[src/rtl/turret_pkg.sv]
// Shared types and widths for the turret zone sequencer and its accumulator bank.
package turret_pkg;

    typedef enum logic [2:0] {
        IDLE,
        CLEAR,
        ACCUM,
        EVAL,
        HOLD
    } zone_state_t;

    localparam int ZONE_CNT_W = 8;
    localparam int ZONE_IDX_W = 4;

    localparam logic [ZONE_CNT_W-1:0] ZONE_CNT_MAX = '1;

endpackage

[src/rtl/zone_accum_bank.sv]
// Bank of per-zone saturating hit counters with an index-selected read port
// used by the sequential threshold/argmax scan.
module zone_accum_bank
    import turret_pkg::*;
#(
    parameter int NCH = 9
) (
    input  logic                  i_clk,
    input  logic                  i_rst,
    input  logic                  i_clr,
    input  logic                  i_en,
    input  logic [NCH-1:0]        i_data,
    input  logic [ZONE_IDX_W-1:0] i_idx,
    output logic [ZONE_CNT_W-1:0] o_cnt
);

    localparam logic [ZONE_CNT_W-1:0] CNT_ONE = ZONE_CNT_W'(1);

    logic [ZONE_CNT_W-1:0] r_acc [NCH];

    // Counters stick at full scale rather than wrapping to a small value.
    always_ff @(posedge i_clk or posedge i_rst) begin
        if (i_rst) begin
            for (int i = 0; i < NCH; i++) begin
                r_acc[i] <= '0;
            end
        end else if (i_clr) begin
            for (int i = 0; i < NCH; i++) begin
                r_acc[i] <= '0;
            end
        end else if (i_en) begin
            for (int i = 0; i < NCH; i++) begin
                if (i_data[i] && (r_acc[i] != ZONE_CNT_MAX)) begin
                    r_acc[i] <= r_acc[i] + CNT_ONE;
                end
            end
        end
    end

    always_comb begin
        o_cnt = '0;
        for (int i = 0; i < NCH; i++) begin
            if (i_idx == ZONE_IDX_W'(i)) begin
                o_cnt = r_acc[i];
            end
        end
    end

endmodule

[src/rtl/turret_zone_sequencer.sv]
// Window sequencer: trigger, accumulate zone activity, scan for the strongest
// zone above threshold, and hand the result over a valid/ready handshake.
module turret_zone_sequencer
    import turret_pkg::*;
#(
    parameter int NCH    = 9,
    parameter int WINDOW = 90,
    parameter int THRESH = 20,
    parameter int PERIOD = 1000
) (
    input  logic                  i_fclk,
    input  logic                  i_reset,
    input  logic                  i_start,
    input  logic                  i_auto_en,
    input  logic [NCH-1:0]        i_data,
    input  logic                  i_target_ready,
    output logic [NCH-1:0]        o_hit,
    output logic [ZONE_IDX_W-1:0] o_target_idx,
    output logic                  o_target_valid,
    output logic                  o_busy,
    output logic                  o_done
);

    localparam int PCW = (PERIOD > 1) ? $clog2(PERIOD) : 1;

    zone_state_t r_state;
    zone_state_t w_nextState;

    logic [PCW-1:0]        r_periodCnt;
    logic [ZONE_CNT_W-1:0] r_winCnt;
    logic [ZONE_IDX_W-1:0] r_scanIdx;
    logic [ZONE_CNT_W-1:0] r_bestCnt;
    logic [ZONE_IDX_W-1:0] r_bestIdx;
    logic                  r_anyHit;
    logic [NCH-1:0]        r_hitNext;
    logic [NCH-1:0]        r_hit;
    logic [ZONE_IDX_W-1:0] r_targetIdx;
    logic                  r_done;

    logic [ZONE_CNT_W-1:0] w_zoneCnt;
    logic                  w_autoFire;
    logic                  w_lastAccum;
    logic                  w_lastScan;
    logic                  w_zoneHit;
    logic                  w_takeBest;
    logic                  w_anyFinal;
    logic [ZONE_IDX_W-1:0] w_bestIdxFinal;
    logic [NCH-1:0]        w_hitFinal;

    zone_accum_bank #(
        .NCH (NCH)
    ) u_bank (
        .i_clk  (i_fclk),
        .i_rst  (i_reset),
        .i_clr  (r_state == CLEAR),
        .i_en   (r_state == ACCUM),
        .i_data (i_data),
        .i_idx  (r_scanIdx),
        .o_cnt  (w_zoneCnt)
    );

    assign w_autoFire  = i_auto_en && (r_periodCnt == PCW'(PERIOD - 1));
    assign w_lastAccum = (r_winCnt == ZONE_CNT_W'(WINDOW - 1));
    assign w_lastScan  = (r_scanIdx == ZONE_IDX_W'(NCH - 1));

    // Strictly-greater replacement keeps the lower index on ties.
    assign w_zoneHit      = (w_zoneCnt > ZONE_CNT_W'(THRESH));
    assign w_takeBest     = w_zoneHit && (!r_anyHit || (w_zoneCnt > r_bestCnt));
    assign w_anyFinal     = r_anyHit || w_zoneHit;
    assign w_bestIdxFinal = w_takeBest ? r_scanIdx : r_bestIdx;

    always_comb begin
        w_hitFinal = r_hitNext;
        for (int i = 0; i < NCH; i++) begin
            if (r_scanIdx == ZONE_IDX_W'(i)) begin
                w_hitFinal[i] = w_zoneHit;
            end
        end
    end

    always_ff @(posedge i_fclk or posedge i_reset) begin
        if (i_reset) begin
            r_state <= IDLE;
        end else begin
            r_state <= w_nextState;
        end
    end

    always_comb begin
        w_nextState = r_state;
        case (r_state)
            IDLE:    if (i_start || w_autoFire) w_nextState = CLEAR;
            CLEAR:   w_nextState = ACCUM;
            ACCUM:   if (w_lastAccum) w_nextState = EVAL;
            EVAL:    if (w_lastScan) w_nextState = w_anyFinal ? HOLD : IDLE;
            HOLD:    if (i_target_ready) w_nextState = IDLE;
            default: w_nextState = IDLE;
        endcase
    end

    always_comb begin
        o_busy         = (r_state != IDLE);
        o_target_valid = (r_state == HOLD);
    end

    // The period counter only runs while sitting in IDLE with auto mode on.
    always_ff @(posedge i_fclk or posedge i_reset) begin
        if (i_reset) begin
            r_periodCnt <= '0;
        end else if ((r_state == IDLE) && i_auto_en && (w_nextState == IDLE)) begin
            r_periodCnt <= r_periodCnt + PCW'(1);
        end else begin
            r_periodCnt <= '0;
        end
    end

    always_ff @(posedge i_fclk or posedge i_reset) begin
        if (i_reset) begin
            r_winCnt  <= '0;
            r_scanIdx <= '0;
            r_bestCnt <= '0;
            r_bestIdx <= '0;
            r_anyHit  <= 1'b0;
            r_hitNext <= '0;
        end else if (r_state == CLEAR) begin
            r_winCnt  <= '0;
            r_scanIdx <= '0;
            r_bestCnt <= '0;
            r_bestIdx <= '0;
            r_anyHit  <= 1'b0;
            r_hitNext <= '0;
        end else if (r_state == ACCUM) begin
            r_winCnt <= r_winCnt + ZONE_CNT_W'(1);
        end else if (r_state == EVAL) begin
            r_scanIdx <= r_scanIdx + ZONE_IDX_W'(1);
            r_hitNext <= w_hitFinal;
            r_anyHit  <= w_anyFinal;
            if (w_takeBest) begin
                r_bestCnt <= w_zoneCnt;
                r_bestIdx <= r_scanIdx;
            end
        end
    end

    // Published results change only when a scan completes.
    always_ff @(posedge i_fclk or posedge i_reset) begin
        if (i_reset) begin
            r_hit       <= '0;
            r_targetIdx <= '0;
            r_done      <= 1'b0;
        end else begin
            r_done <= (r_state == EVAL) && w_lastScan;
            if ((r_state == EVAL) && w_lastScan) begin
                r_hit <= w_hitFinal;
                if (w_anyFinal) begin
                    r_targetIdx <= w_bestIdxFinal;
                end
            end
        end
    end

    assign o_hit        = r_hit;
    assign o_target_idx = r_targetIdx;
    assign o_done       = r_done;

endmodule

[config.mk]
export PLATFORM = asap7
export DESIGN_NAME = turret_zone_sequencer
export DESIGN_NICKNAME = d
export VERILOG_FILES = /design/src/rtl/turret_pkg.sv /design/src/rtl/zone_accum_bank.sv /design/src/rtl/turret_zone_sequencer.sv
export SDC_FILE = /design/constraint.sdc
export NUM_CORES = 1
export LEC_CHECK = 0
export ABC_AREA = 1
export ABC_CLOCK_PERIOD_IN_PS = 430
export BUFFER_PORTS_ARGS = -buffer_cell BUFx2_ASAP7_75t_R
export CORE_ASPECT_RATIO = 2
export CORE_MARGIN = 1
export CORE_UTILIZATION = 51
export CORNER = BC
export CTS_BUF_LIST = BUFx8_ASAP7_75t_R
export DETAILED_ROUTE_END_ITERATION = 7
export PLACE_DENSITY = 0.7
export SETUP_SLACK_MARGIN = 50.0
export SYNTH_ARGS = -nofsm -noshare
export SYNTH_HDL_FRONTEND = slang
export SYNTH_HIERARCHICAL = 1
export SYNTH_MINIMUM_KEEP_SIZE = 0
export SYNTH_SLANG_ARGS = --single-unit
[constraint.sdc]
# times in ps, capacitances in fF
create_clock -name i_fclk -period 430 [get_ports i_fclk]
set_input_delay 21.5 -clock i_fclk [delete_from_list [all_inputs] [get_ports i_fclk]]
set_output_delay 21.5 -clock i_fclk [all_outputs]
set_load 5 [all_outputs]
[asap7_excerpts/config.mk]
# Some lines of asap7/config.mk
# The design's config.mk overrides what is set with ?=.
export DONT_USE_CELLS          = *x1p*_ASAP7* *xp*_ASAP7*
export DONT_USE_CELLS          += SDF* ICG*
export IO_PLACER_H             ?= M4
export IO_PLACER_V             ?= M5
export MIN_ROUTING_LAYER       ?= M2
export MIN_CLK_ROUTING_LAYER   ?= M4
export MAX_ROUTING_LAYER       ?= M7
[asap7_excerpts/tech.lef]
# Some lines of asap7/lef/asap7_tech_1x_201209.lef
LAYER M2
  TYPE ROUTING ;
  DIRECTION HORIZONTAL ;
  WIDTH 0.018 ;
  PITCH 0.045 0.036 ;
END M2
LAYER M3
  TYPE ROUTING ;
  DIRECTION VERTICAL ;
  PITCH 0.036 ;
  WIDTH 0.018 ;
END M3
LAYER M4
  TYPE ROUTING ;
  DIRECTION HORIZONTAL ;
  PITCH 0.048 ;
  WIDTH 0.024 ;
END M4
LAYER M5
  TYPE ROUTING ;
  DIRECTION VERTICAL ;
  PITCH 0.048 ;
  WIDTH 0.024 ;
END M5
LAYER M6
  TYPE ROUTING ;
  DIRECTION HORIZONTAL ;
  PITCH 0.064 ;
  WIDTH 0.032 ;
END M6
LAYER M7
  TYPE ROUTING ;
  DIRECTION VERTICAL ;
  PITCH 0.064 ;
  WIDTH 0.032 ;
  TYPE ROUTING ;
  DIRECTION VERTICAL ;
END M7
# Some lines of asap7/lef/asap7sc7p5t_28_R_1x_220121a.lef
SITE asap7sc7p5t
  CLASS CORE ;
  SIZE 0.054 BY 0.270 ;
END asap7sc7p5t
[asap7_excerpts/setRC.tcl]
# Some lines of asap7/setRC.tcl
# Resistance in kohm and capacitance in fF, per um of wire. Final timing uses extracted values instead.
set_layer_rc -layer M2 -resistance 4.62311E-02 -capacitance 1.84542E-01
set_layer_rc -layer M3 -resistance 3.63251E-02 -capacitance 1.53955E-01
set_layer_rc -layer M4 -resistance 2.03083E-02 -capacitance 1.89434E-01
set_layer_rc -layer M5 -resistance 1.93005E-02 -capacitance 1.71593E-01
set_layer_rc -layer M6 -resistance 1.18619E-02 -capacitance 1.76146E-01
set_layer_rc -layer M7 -resistance 1.25311E-02 -capacitance 1.47030E-01
set_wire_rc -signal -resistance 3.23151E-02 -capacitance 1.73323E-01
set_wire_rc -clock -resistance 5.13971E-02 -capacitance 1.44549E-01
[asap7_excerpts/cells.lib]
/* An excerpt, not the whole library; the values are those that the flow read. Cells: for some kinds
   of gate, the type with the most total area after synthesis of run 1. It also covers part of the
   worst setup path after layout of run 1. Delay tables are given for some arcs of that path, cut to
   the rows and columns near its slews and loads. All files have the units and conditions of the
   first. Everything else is left out. */
/* asap7/lib/NLDM/asap7sc7p5t_AO_RVT_FF_nldm_211120.lib.gz */
library (asap7sc7p5t_AO_RVT_FF_nldm_211120) {
  delay_model : table_lookup;
  capacitive_load_unit (1,ff);
  leakage_power_unit : "1pW";
  time_unit : "1ps";
  voltage_unit : "1V";
  nom_temperature : 0;
  nom_voltage : 0.77;
  operating_conditions (PVT_0P77V_0C) {
    process : 1;
    temperature : 0;
    voltage : 0.77;
  }
  lu_table_template (delay_template_7x7_x1) {
    variable_1 : input_net_transition;
    variable_2 : total_output_net_capacitance;
  }
  cell (AOI21x1_ASAP7_75t_R) {
    area : 0.11664;
    leakage_power () {
      value : 80.7926;
    }
    pin (Y) {
      direction : output;
      function : "(!A1 * !B) + (!A2 * !B)";
      timing () {
        related_pin : "A1";
        timing_sense : negative_unate;
        timing_type : combinational;
        cell_fall (delay_template_7x7_x1) {
          index_1 ("20, 40");
          index_2 ("0.72, 1.44");
          values ( \
            "9.59539, 11.6772", \
            "11.9973, 14.7353" \
          );
        }
      }
    }
    pin (A1) {
      direction : input;
      capacitance : 1.23979;
      rise_capacitance : 1.22328;
      fall_capacitance : 1.23979;
    }
    pin (A2) {
      direction : input;
      capacitance : 1.08977;
      rise_capacitance : 1.08884;
      fall_capacitance : 1.08977;
    }
    pin (B) {
      direction : input;
      capacitance : 1.24162;
      rise_capacitance : 1.24162;
      fall_capacitance : 1.23913;
    }
  }
}
/* asap7/lib/NLDM/asap7sc7p5t_INVBUF_RVT_FF_nldm_220122.lib.gz */
library (asap7sc7p5t_INVBUF_RVT_FF_nldm_211120) {
  lu_table_template (delay_template_7x7_x1) {
    variable_1 : input_net_transition;
    variable_2 : total_output_net_capacitance;
  }
  cell (INVx3_ASAP7_75t_R) {
    area : 0.0729;
    pin (Y) {
      direction : output;
      function : "!A";
      timing () {
        related_pin : "A";
        timing_sense : negative_unate;
        timing_type : combinational;
        cell_fall (delay_template_7x7_x1) {
          index_1 ("20, 40, 80");
          index_2 ("11.52, 23.04, 46.08");
          values ( \
            "16.7122, 25.6521, 43.4184", \
            "21.7159, 32.1808, 49.7489", \
            "28.1473, 41.9186, 62.8259" \
          );
        }
      }
    }
    pin (A) {
      direction : input;
      capacitance : 1.95945;
      rise_capacitance : 1.95867;
      fall_capacitance : 1.95945;
    }
  }
}
/* asap7/lib/NLDM/asap7sc7p5t_OA_RVT_FF_nldm_211120.lib.gz */
library (asap7sc7p5t_OA_RVT_FF_nldm_211120) {
  cell (OAI21x1_ASAP7_75t_R) {
    area : 0.11664;
    leakage_power () {
      value : 91.5746;
    }
    pin (Y) {
      direction : output;
      function : "(!A1 * !A2) + (!B)";
    }
    pin (A1) {
      direction : input;
      capacitance : 1.23921;
      rise_capacitance : 1.23921;
      fall_capacitance : 1.22492;
    }
    pin (A2) {
      direction : input;
      capacitance : 1.07892;
      rise_capacitance : 1.07761;
      fall_capacitance : 1.07892;
    }
    pin (B) {
      direction : input;
      capacitance : 1.37889;
      rise_capacitance : 1.37827;
      fall_capacitance : 1.37889;
    }
  }
}
/* asap7/lib/NLDM/asap7sc7p5t_SIMPLE_RVT_FF_nldm_211120.lib.gz */
library (asap7sc7p5t_SIMPLE_RVT_FF_nldm_250407) {
  lu_table_template (delay_template_7x7) {
    variable_1 : input_net_transition;
    variable_2 : total_output_net_capacitance;
  }
  cell (NAND2x1_ASAP7_75t_R) {
    area : 0.08748;
    cell_leakage_power : 73.0228;
    leakage_power () {
      value : 73.0228;
    }
    pin (Y) {
      direction : output;
      function : "(!A) + (!B)";
      timing () {
        related_pin : "B";
        timing_sense : negative_unate;
        timing_type : combinational;
        cell_fall (delay_template_7x7) {
          index_1 ("10, 20");
          index_2 ("2.88, 5.76, 11.52");
          values ( \
            "11.0664, 16.9149, 28.5445", \
            "13.8238, 19.9753, 31.6101" \
          );
        }
      }
    }
    pin (A) {
      direction : input;
      capacitance : 1.07898;
      rise_capacitance : 1.07898;
      fall_capacitance : 1.04531;
    }
    pin (B) {
      direction : input;
      capacitance : 1.08055;
      rise_capacitance : 1.07894;
      fall_capacitance : 1.08055;
    }
  }
  cell (NOR2x1_ASAP7_75t_R) {
    area : 0.08748;
    cell_leakage_power : 45.8729;
    leakage_power () {
      value : 45.8729;
    }
    pin (Y) {
      direction : output;
      function : "(!A * !B)";
      timing () {
        related_pin : "B";
        timing_sense : negative_unate;
        timing_type : combinational;
        cell_fall (delay_template_7x7) {
          index_1 ("40, 80, 160");
          index_2 ("5.76, 11.52");
          values ( \
            "28.5541, 42.3803", \
            "37.1815, 54.4579", \
            "48.4299, 71.3225" \
          );
        }
      }
    }
    pin (A) {
      direction : input;
      capacitance : 1.08944;
      rise_capacitance : 1.05275;
      fall_capacitance : 1.08944;
    }
    pin (B) {
      direction : input;
      capacitance : 1.10419;
      rise_capacitance : 1.10419;
      fall_capacitance : 1.10223;
    }
  }
}
/* asap7/lib/NLDM/asap7sc7p5t_SEQ_RVT_FF_nldm_220123.lib */
library (asap7sc7p5t_SEQ_RVT_FF_nldm_220123) {
  lu_table_template (delay_template_7x7) {
    variable_1 : input_net_transition;
    variable_2 : total_output_net_capacitance;
  }
  cell (DFFASRHQNx1_ASAP7_75t_R) {
    area : 0.37908;
    leakage_power () {
      value : 190.671;
    }
    pin (QN) {
      direction : output;
      function : "IQN";
      timing () {
        related_pin : "CLK";
        timing_sense : non_unate;
        timing_type : rising_edge;
        cell_fall (delay_template_7x7) {
          index_1 ("10, 20, 40");
          index_2 ("0.72, 1.44, 2.88");
          values ( \
            "38.0546, 41.9779, 48.2945", \
            "40.8568, 44.7739, 51.0991", \
            "45.0069, 48.9207, 55.2367" \
          );
        }
      }
    }
    pin (CLK) {
      direction : input;
      capacitance : 0.503152;
      rise_capacitance : 0.503152;
      fall_capacitance : 0.502958;
    }
    pin (D) {
      direction : input;
      capacitance : 0.623429;
      rise_capacitance : 0.623429;
      fall_capacitance : 0.620511;
    }
    pin (RESETN) {
      direction : input;
      capacitance : 0.802909;
      rise_capacitance : 0.802909;
      fall_capacitance : 0.800303;
    }
    pin (SETN) {
      direction : input;
      capacitance : 1.16446;
      rise_capacitance : 1.16211;
      fall_capacitance : 1.16446;
    }
    ff (IQN,IQNN) {
      clear : "!SETN";
      clocked_on : "CLK";
      next_state : "!D";
      preset : "!RESETN";
    }
  }
}
# The excerpt's cells in the synthesized netlist of run 1

Cells by type:

| cell type                     | count | total area (um^2) |
|---|---|---|
| DFFASRHQNx1                   | 132   | 50.039 |
| OAI21x1                       | 96    | 11.197 |
| NOR2x1                        | 123   | 10.760 |
| AOI21x1                       | 86    | 10.031 |
| NAND2x1                       | 82    | 7.173 |
| INVx3                         | 3     | 0.219 |
| types not in the excerpt (34) | 450   | 46.160 |
| all cells                     | 972   | 135.579 |

# Worst setup path after layout of run 1, arc by arc

Loads are pin plus wire capacitance. Wire resistance can move a delay away from a plain table lookup.

Path type: register -> register
Clock arrival at the launching flip-flop: 48.3 ps

Arcs:

| cell type   | arc     | edge in and out | wire delay to the input (ps) | input slew (ps) | load (fF) | cell delay (ps) | output arrival (ps) |
|---|---|---|---|---|---|---|---|
| DFFASRHQNx1 | CLK->QN | rise->fall      | 0.0                          | 12.3            | 1.43      | 42.5            | 90.8 |
| INVx1       | A->Y    | fall->rise      | 0.1                          | 19.0            | 7.27      | 26.5            | 117.4 |
| NOR2x1      | B->Y    | rise->fall      | 1.9                          | 48.4            | 6.45      | 31.6            | 150.8 |
| NAND2x2     | A->Y    | fall->rise      | 1.0                          | 42.8            | 5.80      | 25.3            | 177.2 |
| INVx1       | A->Y    | rise->fall      | 0.2                          | 29.7            | 2.24      | 14.2            | 191.6 |
| AO22x1      | A2->Y   | fall->fall      | 0.1                          | 18.2            | 1.27      | 22.3            | 214.0 |
| AOI211x1    | C->Y    | fall->rise      | 0.2                          | 10.9            | 1.17      | 12.0            | 226.1 |
| NAND2x1     | B->Y    | rise->fall      | 0.1                          | 19.8            | 5.56      | 19.3            | 245.5 |
| OA21x2      | A1->Y   | fall->fall      | 0.2                          | 30.0            | 0.73      | 20.7            | 266.5 |
| OA21x2      | A1->Y   | fall->fall      | 0.1                          | 6.7             | 2.25      | 18.7            | 285.2 |
| NOR2x2      | B->Y    | fall->rise      | 0.2                          | 11.2            | 11.85     | 20.8            | 306.2 |
| INVx3       | A->Y    | rise->fall      | 2.0                          | 40.9            | 16.47     | 25.4            | 333.6 |
| NAND2x1     | A->Y    | fall->rise      | 1.9                          | 38.4            | 1.40      | 19.0            | 354.6 |
| AOI21x1     | A1->Y   | rise->fall      | 0.1                          | 20.4            | 1.39      | 11.6            | 366.2 |
| BUFx6f      | A->Y    | fall->fall      | 0.1                          | 17.4            | 10.56     | 18.3            | 384.7 |
| OAI21x1     | A2->Y   | fall->rise      | 2.4                          | 15.9            | 0.69      | 9.8             | 396.8 |

Data arrival time: 396.9 ps
Data required time: 463.5 ps
Setup slack: 66.7 ps

==> summary.txt, run 1 <==
Synth
  • Synth Area per Inst: 0.139 µm²
  • Unique masters post-synth: 40
  • Register area share after synthesis: 36.9%
  • Predominant post-synthesis flop cell: DFFASRHQNx1
  • Top cell type's share of synthesized area: 36.9%
  • Leading cell types by count after synthesis: INVx1 (161), DFFASRHQNx1 (132), NOR2x1 (123), OAI21x1 (96), AOI21x1 (86)
  • Synth area leader: DFFASRHQNx1
  • Ys async rst share: 100%
  • FF+latch count, synth: 132
  • Cell area after synthesis: 136 µm²
  • Top cells by area, synth: DFFASRHQNx1 (37%), OAI21x1 (8.3%), NOR2x1 (7.9%)
  • Synth Warn #: 33
  • Synthesized netlist cell count: 972
  • Count leader, synth: INVx1

STA
  • Final slew viol count: 0
  • Worst-Margin Slew: 181 ps
  • Clock skew: 4.30 ps
  • RSZ-0062 raised after global routing: false
  • Setup TNS: 0 ps
  • Final setup vio count: 0
  • Fin crit share: 84.5%
  • F_max: 2750 MHz
  • Hold Fails Final Rpt: 0
  • Fin worst setup slack: 66.7 ps
  • Tmin final: 363 ps
  • Relative slew slack: 43.4%

Clock network
  • Maximum buffer depth of the clock tree: 2
  • H-tree level count: 4
  • Worst skew pair latency: 50 ps
  • Root Buffer: BUFx8
  • Clk sinks: 132
  • TritonCTS Buffers: 17
  • Worst-path clk slew: 13 ps
  • CTS tree: done

Detailed routing
  • Final WL: 2480 µm
  • DRT Pass-1 Iters: 4
  • DRC: 0
  • WL/cell: 1.87 µm
  • Via count: 8403
  • Detailed-route vias per instance: 6.33
  • Iter 0 DRT Violations: 131
  • Final ANT Viol Nets: 0

Power and ir drop
  • Sw frac: 49.8%
  • Pint: 936 µW
  • Pwr dens: 12200 nW/µm²
  • Peak supply drop: 3340 µV
  • Leakage: 0.0725 µW
  • Comb pwr share: 48.6%
  • Flop pwr share: 28.7%
  • Sw power: 929 µW
  • Clock share of power: 22.6%

Cells and area
  • Fillers: 1483
  • Share of layout cells above drive strength 1: 18.6%
  • Design area: 152 µm²
  • Final net count: 1158
  • Area Overhead vs Synth: 12.4%
  • Post-Layout Cell Count: 1327
  • Inserted Diodes: 0

Worst setup path
  • Worst-path cell chain: INVx1 > NOR2x1 > NAND2x2 > INVx1 > AO22x1 > AOI211x1 > NAND2x1 > OA21x2 > OA21x2 > NOR2x2 > INVx3 > NAND2x1 > AOI21x1 > BUFx6f > OAI21x1
  • Worst Setup End Kind: register
  • Required @ worst endpoint: 464 ps
  • Crit path max fanout: 13
  • Startpoint types: register
  • Crit path kind: register to register
  • CP top delay family: simple AND/OR/NAND/NOR gates
  • Worst reg2reg setup slack: 67 ps
  • CP max stage delay: 43 ps
  • Slowest CP cell: DFFASRHQNx1
  • Buf/Inv on CP: 4
  • Worst EP arrival: 397 ps

Floorplanning
  • Die height: 25.1 µm
  • Rows: 85
  • Core area: 264 µm²
  • Die ar.: 339 µm²
  • Die Width: 13.5 µm
  • Ports: 30
  • Initial Util: 51.4%

Placed design
  • Placer congestion estimate: 0.586
  • HPWL Detailed: 2000 µm
  • Post-Place Cells: 1284
  • Post-Place Setup Slack: 47.4 ps
  • I/O Buffers: 29
  • Placed instance area: 147 µm²

Min path
  • Worst Hold Class: primary input to register

GRT
  • Tot GR Track Use: 9.56%
  • GRT Residual Overflow: 0
  • Number of global-route vias before repair: 8226
  • Global-route wire length before repair: 4040 µm
  • Largest net degree at the start of global routing: 53

Job
  • MaxCap Viol Count: 0

Outcome
  • Outcome: finished clean
[metal layers]
layer | wire, µm | vias to the layer above | track usage, %
M7 | 0 | - | 0
M5 | 54 | 0 | 2.47
M1 | - | 3311 | -
M4 | 100 | 31 | 2.46
M6 | 0 | 0 | 0
M2 | 765 | 4858 | 16.5
M3 | 1560 | 203 | 24.1
[power groups by stage]
stage / Clock (µW) / Combinational (µW) / Sequential, µW
after floorplan: 0 / 820 / 530
after global placement: 0 / 888 / 544
after detailed placement: 0 / 894 / 545
after CTS: 428 / 897 / 538
after global routing: 442 / 951 / 541
final: 422 / 907 / 535
[worst register-to-register path, delay by kind of cell (launching register included)]
kind                   cells  stage delay, ps
AND/OR/NAND/NOR            5             121
AO/OA/AOI/OAI              6              98
flip-flops                 1              43
buffers and inverters      4              87
[cell families (layout without fill, tap and decap cells)]
group	after synthesis	in the layout	share of synthesized area, %
simple gates	361	361	31.0
buf+inv	207	262	8.10
other cells	2	132	0.0645
compound gates	253	253	21.9
xor+xnor	17	17	2.05
flops	132	132	36.9
[final cells by class]
cell class / count / area (µm²) / area share, %
multi-input cells: 631 / 74.6 / 49.0
inverters: 178 / 8.24 / 5.41
clock buffers: 22 / 3.85 / 2.53
repair buffers: 52 / 4.21 / 2.77
well taps: 170 / 4.96 / 3.25
flip-flops and latches: 132 / 50.0 / 32.8
tie cells: 132 / 5.77 / 3.79
clock inverters: 10 / 0.671 / 0.440
[path summary, 6_finish.rpt]
check	from	end	cells after the start
hold / removal	i_data[6]	u_bank/r_acc[23]	4
min in group asynchronous	i_reset	r_hitNext[6]	3
setup reg to reg	r_scanIdx[0]	r_bestCnt[7]	15
max in group asynchronous	i_reset	u_bank/r_acc[36]	4
hold reg to reg	r_hitNext[2]	r_hitNext[2]	1
setup / recovery	r_scanIdx[0]	r_bestCnt[7]	15
[sequential cells by signal, indices dropped and copies added, names as in the netlist]
name / cells
r_bestIdx: 4
o_target_idx: 4
r_anyHit: 1
r_state: 3
u_bank/r_acc: 72
r_bestCnt: 8
r_hitNext: 8
r_winCnt: 8
o_hit: 9
r_scanIdx: 4
r_periodCnt: 10
o_done: 1
[through the flow]
step           hold WS, ps  util [%]  total power, µW
3_5_place_dp          37.1      55.6             1440
2_1_floorplan         21.5         -             1350
5_1_grt               4.43      57.7             1930
4_1_cts               4.09      57.5             1860
3_3_place_gp          36.8      55.6             1430
6_report              6.23      57.7             1870
[timing repair]
action                                  4_1_cts  5_1_grt
endpoints found under the hold margin        19        0
pin swaps                                     0        2
cloned                                        0        0
endpoints found under the setup margin       11       20
setup buffers                                 0        5
gates resized for setup                       3        3
hold buffers                                  6        0
[cells in the final DEF, fill, tap and decap left out, types with 14 or more instances in the layout]
cell / count
INVx1: 161
DFFASRHQNx1: 132
TIEHIx1: 132
NOR2x1: 123
OAI21x1: 96
AOI21x1: 86
NAND2x1: 81
BUFx2: 35
NOR2x2: 34
AO21x1: 22
BUFx8: 22
AND3x1: 21
NAND3x1: 20
AND2x2: 18
NAND3x2: 17
INVx2: 16
NOR3x1: 15
BUFx3: 14
(Power assumes the default switching activity.)
==> run 2: changes to the inputs <==
--- a/config.mk
+++ b/config.mk
@@ -5,8 +5,8 @@
 export SDC_FILE = /design/constraint.sdc
 export NUM_CORES = 1
 export LEC_CHECK = 0
-export ABC_AREA = 1
-export ABC_CLOCK_PERIOD_IN_PS = 430
+export ABC_AREA = 0
+export ABC_CLOCK_PERIOD_IN_PS = 370
 export BUFFER_PORTS_ARGS = -buffer_cell BUFx2_ASAP7_75t_R
 export CORE_ASPECT_RATIO = 2
 export CORE_MARGIN = 1
==> constraint.sdc (replaced) <==
# times in ps, capacitances in fF
create_clock -name i_fclk -period 370 [get_ports i_fclk]
set_input_delay 18.5 -clock i_fclk [delete_from_list [all_inputs] [get_ports i_fclk]]
set_output_delay 18.5 -clock i_fclk [all_outputs]
set_load 5 [all_outputs]
==> run 2 against run 1 <==
  * Global-route usage up 0.64 points
  * Sequential power up 50%
  * First-iteration DRC count up 3.1%
  * Sequential share of layout area grew 4.1 points
  * Via count is 0.35% higher
  * Maximum frequency increased by 7.7%
  * Largest power group unchanged
  * Power increased by 32%
  * Register-to-register slack worse by 34 ps
  * Critical path depth shrank 2
  * Critical path type unchanged
  * Critical endpoint is now r_bestIdx[1]
  * Clock skew grew 0.60 ps
  * Highest routed layer unchanged
  * Die area is 12% lower
  * Worst hold slack got worse by 3.4 ps
==> summary.txt, run 2 <==
Min path
  • Worst Hold Class: primary input to register (unchanged)
  • Hold Path Stages: 4 (unchanged)

Placed design
  • Post-Place Setup Slack: 15.4 ps (was 47.4 ps)
  • HPWL Detailed: 1820 µm (was 2000 µm)
  • Placed instance area: 128 µm² (was 147 µm²)
  • I/O Buffers: 29 (unchanged)
  • Post-Place Cells: 1117 (was 1284)
  • Placer congestion estimate: 0.586 (about the same)

Power and ir drop
  • Pwr dens: 18200 nW/µm² (was 12200 nW/µm²)
  • Peak supply drop: 9110 µV (was 3340 µV)
  • Leakage: 0.0648 µW (was 0.0725 µW)

Worst setup path
  • CP max stage delay: 50 ps (was 43 ps)
  • Required @ worst endpoint: 402 ps (was 464 ps)
  • Crit path kind: register to register (unchanged)
  • Slowest CP cell: DFFASRHQNx1 (unchanged)
  • Crit path max fanout: 8 (was 13)
  • Worst Setup End Kind: register (unchanged)
  • Worst EP arrival: 370 ps (was 397 ps)
  • Startpoint types: register (unchanged)
  • Buf/Inv on CP: 3 (was 4)
  • CP Depth: 13 (was 15)
  • CP top delay family: compound AO/OA/AOI/OAI gates (was simple AND/OR/NAND/NOR gates)
  • Worst-path cell chain: INVx4 > BUFx3 > NAND2x1 > OA211x2 > OA21x2 > OR4x1 > XOR2x2 > AND5x1 > NAND2x1 > OA211x2 > BUFx6f > NOR3x1 > AO221x2 (was INVx1 > NOR2x1 > NAND2x2 > INVx1 > AO22x1 > AOI211x1 > NAND2x1 > OA21x2 > OA21x2 > NOR2x2 > INVx3 > NAND2x1 > AOI21x1 > BUFx6f > OAI21x1)
  • R2r worst-path depth: 13 (was 15)

Detailed routing
  • Final ANT Viol Nets: 0 (unchanged)
  • Via count: 8432 (was 8403)
  • DRC: 0 (unchanged)
  • WL M4: 135 µm (was 100 µm)
  • Detailed-route vias per instance: 7.21 (was 6.33)
  • WL/cell: 2.11 µm (was 1.87 µm)
  • Iter 0 DRT Violations: 135 (was 131)
  • DRT M2 WL: 753 µm (was 765 µm)
  • DRT Pass-1 Iters: 4 (unchanged)
  • Final WL: 2460 µm (was 2480 µm)
  • Wire length on M3: 1490 µm (was 1560 µm)
  • Top sig layer: M5 (unchanged)

Floorplanning
  • Initial Util: 51.7% (was 51.4%)
  • Die Width: 12.8 µm (was 13.5 µm)
  • Die height: 23.5 µm (was 25.1 µm)
  • Ports: 30 (unchanged)
  • Rows: 79 (was 85)
  • Core area: 228 µm² (was 264 µm²)
  • Die ar.: 300 µm² (was 339 µm²)

STA
  • Hold Fails Final Rpt: 0 (unchanged)
  • Final setup vio count: 0 (unchanged)
  • Relative slew slack: 35.4% (was 43.4%)
  • Fin crit share: 91.1% (was 84.5%)
  • Final slew viol count: 0 (unchanged)
  • Setup TNS: 0 ps (unchanged)
  • RSZ-0062 raised after global routing: true (was false)
  • Clock skew: 4.90 ps (was 4.30 ps)
  • Tmin final: 337 ps (was 363 ps)
  • F_max: 2970 MHz (was 2750 MHz)
  • Worst-Margin Slew: 207 ps (was 181 ps)
  • Final hold slack: 2.79 ps (was 6.23 ps)
  • Fin worst setup slack: 32.8 ps (was 66.7 ps)

Synth
  • Top cells by area, synth: DFFASRHQNx1 (42%), OR4x1 (4.4%), NAND2x1 (3.9%) (was DFFASRHQNx1 (37%), OAI21x1 (8.3%), NOR2x1 (7.9%))
  • Synth area leader: DFFASRHQNx1 (unchanged)
  • Ys async rst share: 100% (unchanged)
  • FF+latch count, synth: 132 (unchanged)
  • Synth Area per Inst: 0.143 µm² (was 0.139 µm²)
  • Synth Warn #: 33 (unchanged)
  • Leading cell types by count after synthesis: DFFASRHQNx1 (132), INVx1 (95), NAND2x1 (53), OR4x1 (51), OR3x1 (49) (was INVx1 (161), DFFASRHQNx1 (132), NOR2x1 (123), OAI21x1 (96), AOI21x1 (86))
  • Cell area after synthesis: 118 µm² (was 136 µm²)
  • Synthesized netlist cell count: 828 (was 972)
  • Register area share after synthesis: 42.4% (was 36.9%)
  • Predominant post-synthesis flop cell: DFFASRHQNx1 (unchanged)
  • Count leader, synth: DFFASRHQNx1 (was INVx1)
  • Unique masters post-synth: 45 (was 40)
  • Top cell type's share of synthesized area: 42.4% (was 36.9%)

Cells and area
  • Design area: 135 µm² (was 152 µm²)
  • Register with the most flip-flops: u_bank/r_acc (unchanged)
  • Post-Layout Cell Count: 1169 (was 1327)
  • Most frequent cells in the layout: DFFASRHQNx1 (132), TIEHIx1 (132), INVx1 (91) (was INVx1 (161), DFFASRHQNx1 (132), TIEHIx1 (132))
  • Final net count: 1013 (was 1158)
  • Share of layout cells above drive strength 1: 26.0% (was 18.6%)
  • Inserted Diodes: 0 (unchanged)
  • Area Overhead vs Synth: 14.8% (was 12.4%)
  • Max reg flops: 72 (unchanged)

Clock network
  • TritonCTS Buffers: 17 (unchanged)
  • Worst skew pair latency: 49 ps (was 50 ps)
  • Root Buffer: BUFx8 (unchanged)
  • Maximum buffer depth of the clock tree: 2 (unchanged)
  • Clk sinks: 132 (unchanged)
  • Worst-path clk slew: 12 ps (was 13 ps)
  • H-tree level count: 4 (unchanged)
  • CTS tree: done (unchanged)

GRT
  • GRT Residual Overflow: 0 (unchanged)
  • Global-route wire length before repair: 3890 µm (was 4040 µm)
  • Largest net degree at the start of global routing: 61 (was 53)
  • Number of global-route vias before repair: 7705 (was 8226)
  • Tot GR Track Use: 10.2% (was 9.56%)

Job
  • MaxCap Viol Count: 0 (unchanged)

Outcome
  • Outcome: finished clean (unchanged)
## run 2: cell count changes after synthesis, sizes merged, moves of 37 or more
cell / before / now
NOR2: 157 / 40
OR3: 2 / 50
NAND3: 37 / 0
INV: 178 / 98
OAI21: 96 / 32
AOI21: 86 / 12
OR4: 3 / 54
## run 2: kinds of logic after synthesis
group           synth area share [%]
buf+inv                         7.12
simple gates                    26.7
compound gates                  21.1
other cells                   0.0741
fa+ha+maj                      0.111
flops                           42.4
xor+xnor                        2.52
## run 2: timing repair
| item | CTS | global route |
|---|---|---|
| hold buffers | 8 | 0 |
| cloned | 1 | 0 |
| setup buffers | 11 | 1 |
| resized for setup | 15 | 3 |
| endpoints found under the setup margin | 16 | 16 |
| hold endpoints to repair | 25 | 0 |
| pin swaps | 15 | 10 |
## run 2: final timing paths
check | start | slack, ps | end
worst max-delay path | r_scanIdx[0] | 33 | r_bestIdx[1]
worst min-delay path | i_data[3] | 3 | u_bank/r_acc[44]
worst max register to register | r_scanIdx[0] | 33 | r_bestIdx[1]
worst min register to register | o_hit[4] | 39 | o_hit[4]
max in group asynchronous | i_reset | 283 | u_bank/r_acc[0]
min in group asynchronous | i_reset | 11 | u_bank/r_acc[46]
## run 2: layout make-up
cell class | count | area (µm²)
Multi-Input combinational cell | 552 | 60.0
Sequential cell | 132 | 50.0
Tap cell | 158 | 4.61
Tie cell | 132 | 5.77
Clock buffer | 26 | 4.55
Clock inverter | 5 | 0.262
Inverter | 98 | 4.51
Timing Repair Buffer | 65 | 5.67
Fill cell | 1268 | 92.6
Timing Repair inverter | 1 | 0.0583
## run 2: worst register-to-register path, stage by stage, from the launching register on
cell and delay [ps]:
DFFASRHQNx1 50, INVx4 17, BUFx3 20, NAND2x1 6, OA211x2 26, OA21x2 18, OR4x1 35, XOR2x2 29
AND5x1 31, NAND2x1 6, OA211x2 34, BUFx6f 20, NOR3x1 12, AO221x2 19
## run 2: power by group
part / switching, µW / total [µW] / leakage, µW / internal [µW]
Clock: 197 / 516 / 0.00409 / 319
Combinational: 635 / 1150 / 0.0467 / 511
Sequential: 187 / 803 / 0.0140 / 616
Total: 1020 / 2470 / 0.0648 / 1450
## run 2: through the flow
stage          power [µW]  util [%]
3_5_place_dp         1900      56.3
6_report             2470      59.4
4_1_cts              2460      59.3
3_3_place_gp         1890      56.3
5_1_grt              2540      59.4
2_1_floorplan        1780         -
## run 2: layer usage
layer  vias to the layer above  global-route usage [%]
M5                           0                    3.52
M3                         391                    24.7
M6                           0                       0
M4                          51                    2.45
M1                        3138                       -
M7                           -                       0
M2                        4852                    18.4
==> run 3: changes to the inputs <==
--- a/config.mk
+++ b/config.mk
@@ -12,12 +12,10 @@
 export CORE_MARGIN = 1
 export CORE_UTILIZATION = 51
 export CORNER = BC
-export CTS_BUF_LIST = BUFx8_ASAP7_75t_R
+export CTS_BUF_LIST = BUFx16f_ASAP7_75t_R
 export DETAILED_ROUTE_END_ITERATION = 7
-export PLACE_DENSITY = 0.7
+export PLACE_DENSITY = 0.76
 export SETUP_SLACK_MARGIN = 50.0
 export SYNTH_ARGS = -nofsm -noshare
 export SYNTH_HDL_FRONTEND = slang
-export SYNTH_HIERARCHICAL = 1
-export SYNTH_MINIMUM_KEEP_SIZE = 0
 export SYNTH_SLANG_ARGS = --single-unit
==> run 3 against run 2 <==
  * Count of clock-buffer cells in the layout fell by 9
  * Setup slack improved by 0.41 ps
  * Critical path depth did not move
  * Sequential share of layout area rose by 0.50 points
  * Global-route usage rose by 0.30 points
  * Power rose by 46%
==> summary.txt, run 3 <==
Cells and area
  • Post-Layout Cell Count: 1133 (was 1169)
  • Multi-input gate area: 54.4 µm² (was 60.0 µm²)
  • Most frequent cells in the layout: DFFASRHQNx1 (132), TIEHIx1 (132), OR3x1 (65) (was DFFASRHQNx1 (132), TIEHIx1 (132), INVx1 (91))
  • Fillers: 1091 (was 1268)
  • Max reg flops: 72 (unchanged)
  • Register with the most flip-flops: u_bank.r_acc (was u_bank/r_acc)
  • Final net count: 982 (was 1013)
  • Area Overhead vs Synth: 20.4% (was 14.8%)
  • Sequential cell area: 50.0 µm² (unchanged)
  • Inserted Diodes: 0 (unchanged)
  • Share of layout cells above drive strength 1: 27.7% (was 26.0%)

Detailed routing
  • Wire length on M3: 1390 µm (was 1490 µm)
  • WL/cell: 2.11 µm (about the same)
  • DRT Pass-1 Iters: 4 (unchanged)
  • Final WL: 2390 µm (was 2460 µm)
  • Detailed-route vias per instance: 7.01 (was 7.21)
  • Iter 0 DRT Violations: 235 (was 135)
  • Via count: 7942 (was 8432)
  • DRT M2 WL: 694 µm (was 753 µm)
  • Final ANT Viol Nets: 0 (unchanged)
  • DRC: 0 (unchanged)
  • WL M4: 167 µm (was 135 µm)

Outcome
  • Outcome: finished clean (unchanged)

Synth
  • Register area share after synthesis: 45.1% (was 42.4%)
  • Synthesized netlist cell count: 761 (was 828)
  • Count leader, synth: DFFASRHQNx1 (unchanged)
  • Leading cell types by count after synthesis: DFFASRHQNx1 (132), OR3x1 (66), INVx1 (64), AND3x1 (63), NAND2x1 (57) (was DFFASRHQNx1 (132), INVx1 (95), NAND2x1 (53), OR4x1 (51), OR3x1 (49))
  • Synth area leader: DFFASRHQNx1 (unchanged)
  • Unique masters post-synth: 44 (was 45)
  • Ys async rst share: 100% (unchanged)
  • Top cell type's share of synthesized area: 45.1% (was 42.4%)
  • Synth Warn #: 1 (was 33)
  • Synth Area per Inst: 0.146 µm² (was 0.143 µm²)
  • Predominant post-synthesis flop cell: DFFASRHQNx1 (unchanged)
  • Cell area after synthesis: 111 µm² (was 118 µm²)
  • FF+latch count, synth: 132 (unchanged)
  • Top cells by area, synth: DFFASRHQNx1 (45%), OR3x1 (5.2%), AND3x1 (5.0%) (was DFFASRHQNx1 (42%), OR4x1 (4.4%), NAND2x1 (3.9%))

Floorplanning
  • Die ar.: 284 µm² (was 300 µm²)
  • Die Width: 12.4 µm (was 12.8 µm)
  • Initial Util: 52.2% (was 51.7%)
  • Core area: 213 µm² (was 228 µm²)
  • Die height: 22.9 µm (was 23.5 µm)
  • Ports: 30 (unchanged)
  • Rows: 76 (was 79)

STA
  • Final setup vio count: 0 (unchanged)
  • Final hold slack: 5.99 ps (was 2.79 ps)
  • Worst-Margin Slew: 200 ps (was 207 ps)
  • Final slew viol count: 0 (unchanged)
  • F_max: 2970 MHz (about the same)
  • Hold Fails Final Rpt: 0 (unchanged)
  • RSZ-0062 raised after global routing: true (unchanged)
  • Setup TNS: 0 ps (unchanged)
  • Relative slew slack: 37.5% (was 35.4%)
  • Tmin final: 337 ps (about the same)
  • Clock skew: 7.57 ps (was 4.90 ps)
  • Fin crit share: 91.0% (was 91.1%)

Worst setup path
  • Worst flop-to-flop path startpoint: r_scanIdx[2] (was r_scanIdx[0])
  • Crit path kind: register to register (unchanged)
  • Required @ worst endpoint: 400 ps (was 402 ps)
  • CP Depth: 13 (unchanged)
  • Worst reg2reg setup slack: 33 ps (about the same)
  • CP max stage delay: 51 ps (was 50 ps)
  • Crit path max fanout: 5 (was 8)
  • Critical Path Start: r_scanIdx[2] (was r_scanIdx[0])
  • R2r worst-path depth: 13 (unchanged)
  • Worst R2R End: r_bestCnt[2] (was r_bestIdx[1])
  • CP top delay family: simple AND/OR/NAND/NOR gates (was compound AO/OA/AOI/OAI gates)
  • Setup crit end: r_bestCnt[2] (was r_bestIdx[1])
  • Startpoint types: register (unchanged)
  • Slowest CP cell: DFFASRHQNx1 (unchanged)
  • Worst EP arrival: 367 ps (was 370 ps)
  • Buf/Inv on CP: 3 (unchanged)
  • Worst Setup End Kind: register (unchanged)
  • Worst-path cell chain: BUFx6f > AND3x2 > OA211x2 > OR4x1 > OR3x2 > BUFx6f > OAI21x1 > AO21x1 > AND3x2 > AO221x2 > AOI21x1 > BUFx3 > OAI22x1 (was INVx4 > BUFx3 > NAND2x1 > OA211x2 > OA21x2 > OR4x1 > XOR2x2 > AND5x1 > NAND2x1 > OA211x2 > BUFx6f > NOR3x1 > AO221x2)

Power and ir drop
  • Pwr dens: 26900 nW/µm² (was 18200 nW/µm²)
  • Peak supply drop: 13300 µV (was 9110 µV)
  • Leakage: 0.0706 µW (was 0.0648 µW)

Clock network
  • TritonCTS Buffers: 17 (unchanged)
  • CTS tree: done (unchanged)
  • Clk sinks: 132 (unchanged)
  • Root Buffer: BUFx16f (was BUFx8)
  • Worst-path clk slew: 10 ps (was 12 ps)
  • Maximum buffer depth of the clock tree: 2 (unchanged)
  • Worst skew pair latency: 50 ps (was 49 ps)
  • H-tree level count: 4 (unchanged)

GRT
  • Largest net degree at the start of global routing: 62 (was 61)
  • GRT Residual Overflow: 0 (unchanged)
  • Number of global-route vias before repair: 7337 (was 7705)
  • Global-route wire length before repair: 3730 µm (was 3890 µm)
  • Tot GR Track Use: 10.5% (was 10.2%)

Placed design
  • HPWL Detailed: 1760 µm (was 1820 µm)
  • I/O Buffers: 29 (unchanged)
  • Post-Place Cells: 1056 (was 1117)
  • Placer congestion estimate: 0.635 (was 0.586)

Min path
  • Worst Hold Class: primary input to register (unchanged)

Job
  • MaxCap Viol Count: 0 (unchanged)
## run 3: cell count changes in the layout (fill, tap and decap cells not counted), moves of 15 or more
cell | previous run | this run
AND3x1 | 41 | 59
BUFx16f | 0 | 17
BUFx3 | 17 | 37
BUFx8 | 26 | 0
INVx1 | 91 | 63
OA21x2 | 36 | 18
OR3x1 | 48 | 65
XOR2x2 | 8 | 23
## run 3: where the power goes
part           switching [µW]  total (µW)  internal (µW)
clock network             278         722            444
logic                     882        1800            919
registers                 289        1070            782
## run 3: tightest hold or removal path: cells and delay by family
| kind | cells | cell delay (ps) |
|---|---|---|
| buffers and inverters | 1 | 11 |
| AND/OR/NAND/NOR | 2 | 37 |
## run 3: logic make-up (layout without fill, tap and decap cells)
| group | after synthesis | count (layout) | share of synthesized area (%) |
|---|---|---|---|
| buffers and inverters | 109 | 198 | 6.36 |
| other | 1 | 132 | 0.0394 |
| AOI/OAI and AO/OA | 151 | 151 | 15.8 |
| DFF | 132 | 132 | 45.1 |
| xor gates and xnor gates | 35 | 35 | 5.10 |
| and+or+nand+nor | 332 | 332 | 27.5 |
| adders and majority gates | 1 | 1 | 0.118 |
## run 3: area by class of cell
class	count	area share, %
Multi-Input combinational cell	519	40.7
Sequential cell	132	37.4
Timing Repair Buffer	98	6.69
Tie cell	132	4.32
Clock buffer	17	4.08
Tap cell	152	3.32
Inverter	68	2.38
Clock inverter	15	1.12
## run 3: worst min path at each step
stage | end | slack [ps] | cells after the start | startpoint
2_1_floorplan | r_state[2] | 25 | 2 | i_target_ready
3_3_place_gp | r_state[2] | 37 | 3 | i_target_ready
3_5_place_dp | r_state[2] | 38 | 3 | i_target_ready
4_1_cts | u_bank.r_acc[0] | 0.4 | 4 | i_data[8]
5_1_grt | r_periodCnt[4] | 5 | 3 | i_auto_en
6_report | r_periodCnt[3] | 6 | 3 | i_auto_en
## run 3: routing by layer
| layer | GRT usage (%) | vias up | part of all wire, % |
|---|---|---|---|
| M1 | - | 2934 | - |
| M2 | 19.1 | 4468 | 29 |
| M3 | 24.0 | 458 | 58 |
| M4 | 2.41 | 78 | 7.0 |
| M5 | 5.03 | 2 | 5.6 |
| M6 | 0 | 2 | 0 |
| M7 | 0.233 | - | 0.25 |
## run 3: what timing repair did
action | in CTS | in global routing
pin swaps | 19 | 7
setup endpoints to repair | 18 | 21
hold endpoints to repair | 23 | 3
gates cloned | 3 | 1
setup buffers | 22 | 6
hold buffers | 10 | 3
gates resized for setup | 25 | 7
## run 3: through the flow
step                setup WS [ps]  power, µW  utilization, %  instance area [µm²]
finish                       33.2       3590            62.8                  134
floorplan                    37.9       2460               -                  117
global route                 30.0       3690            62.8                  134
global placement             14.9       2620            57.3                  122
CTS                          37.8       3520            62.3                  133
detailed placement           10.4       2640            57.3                  122
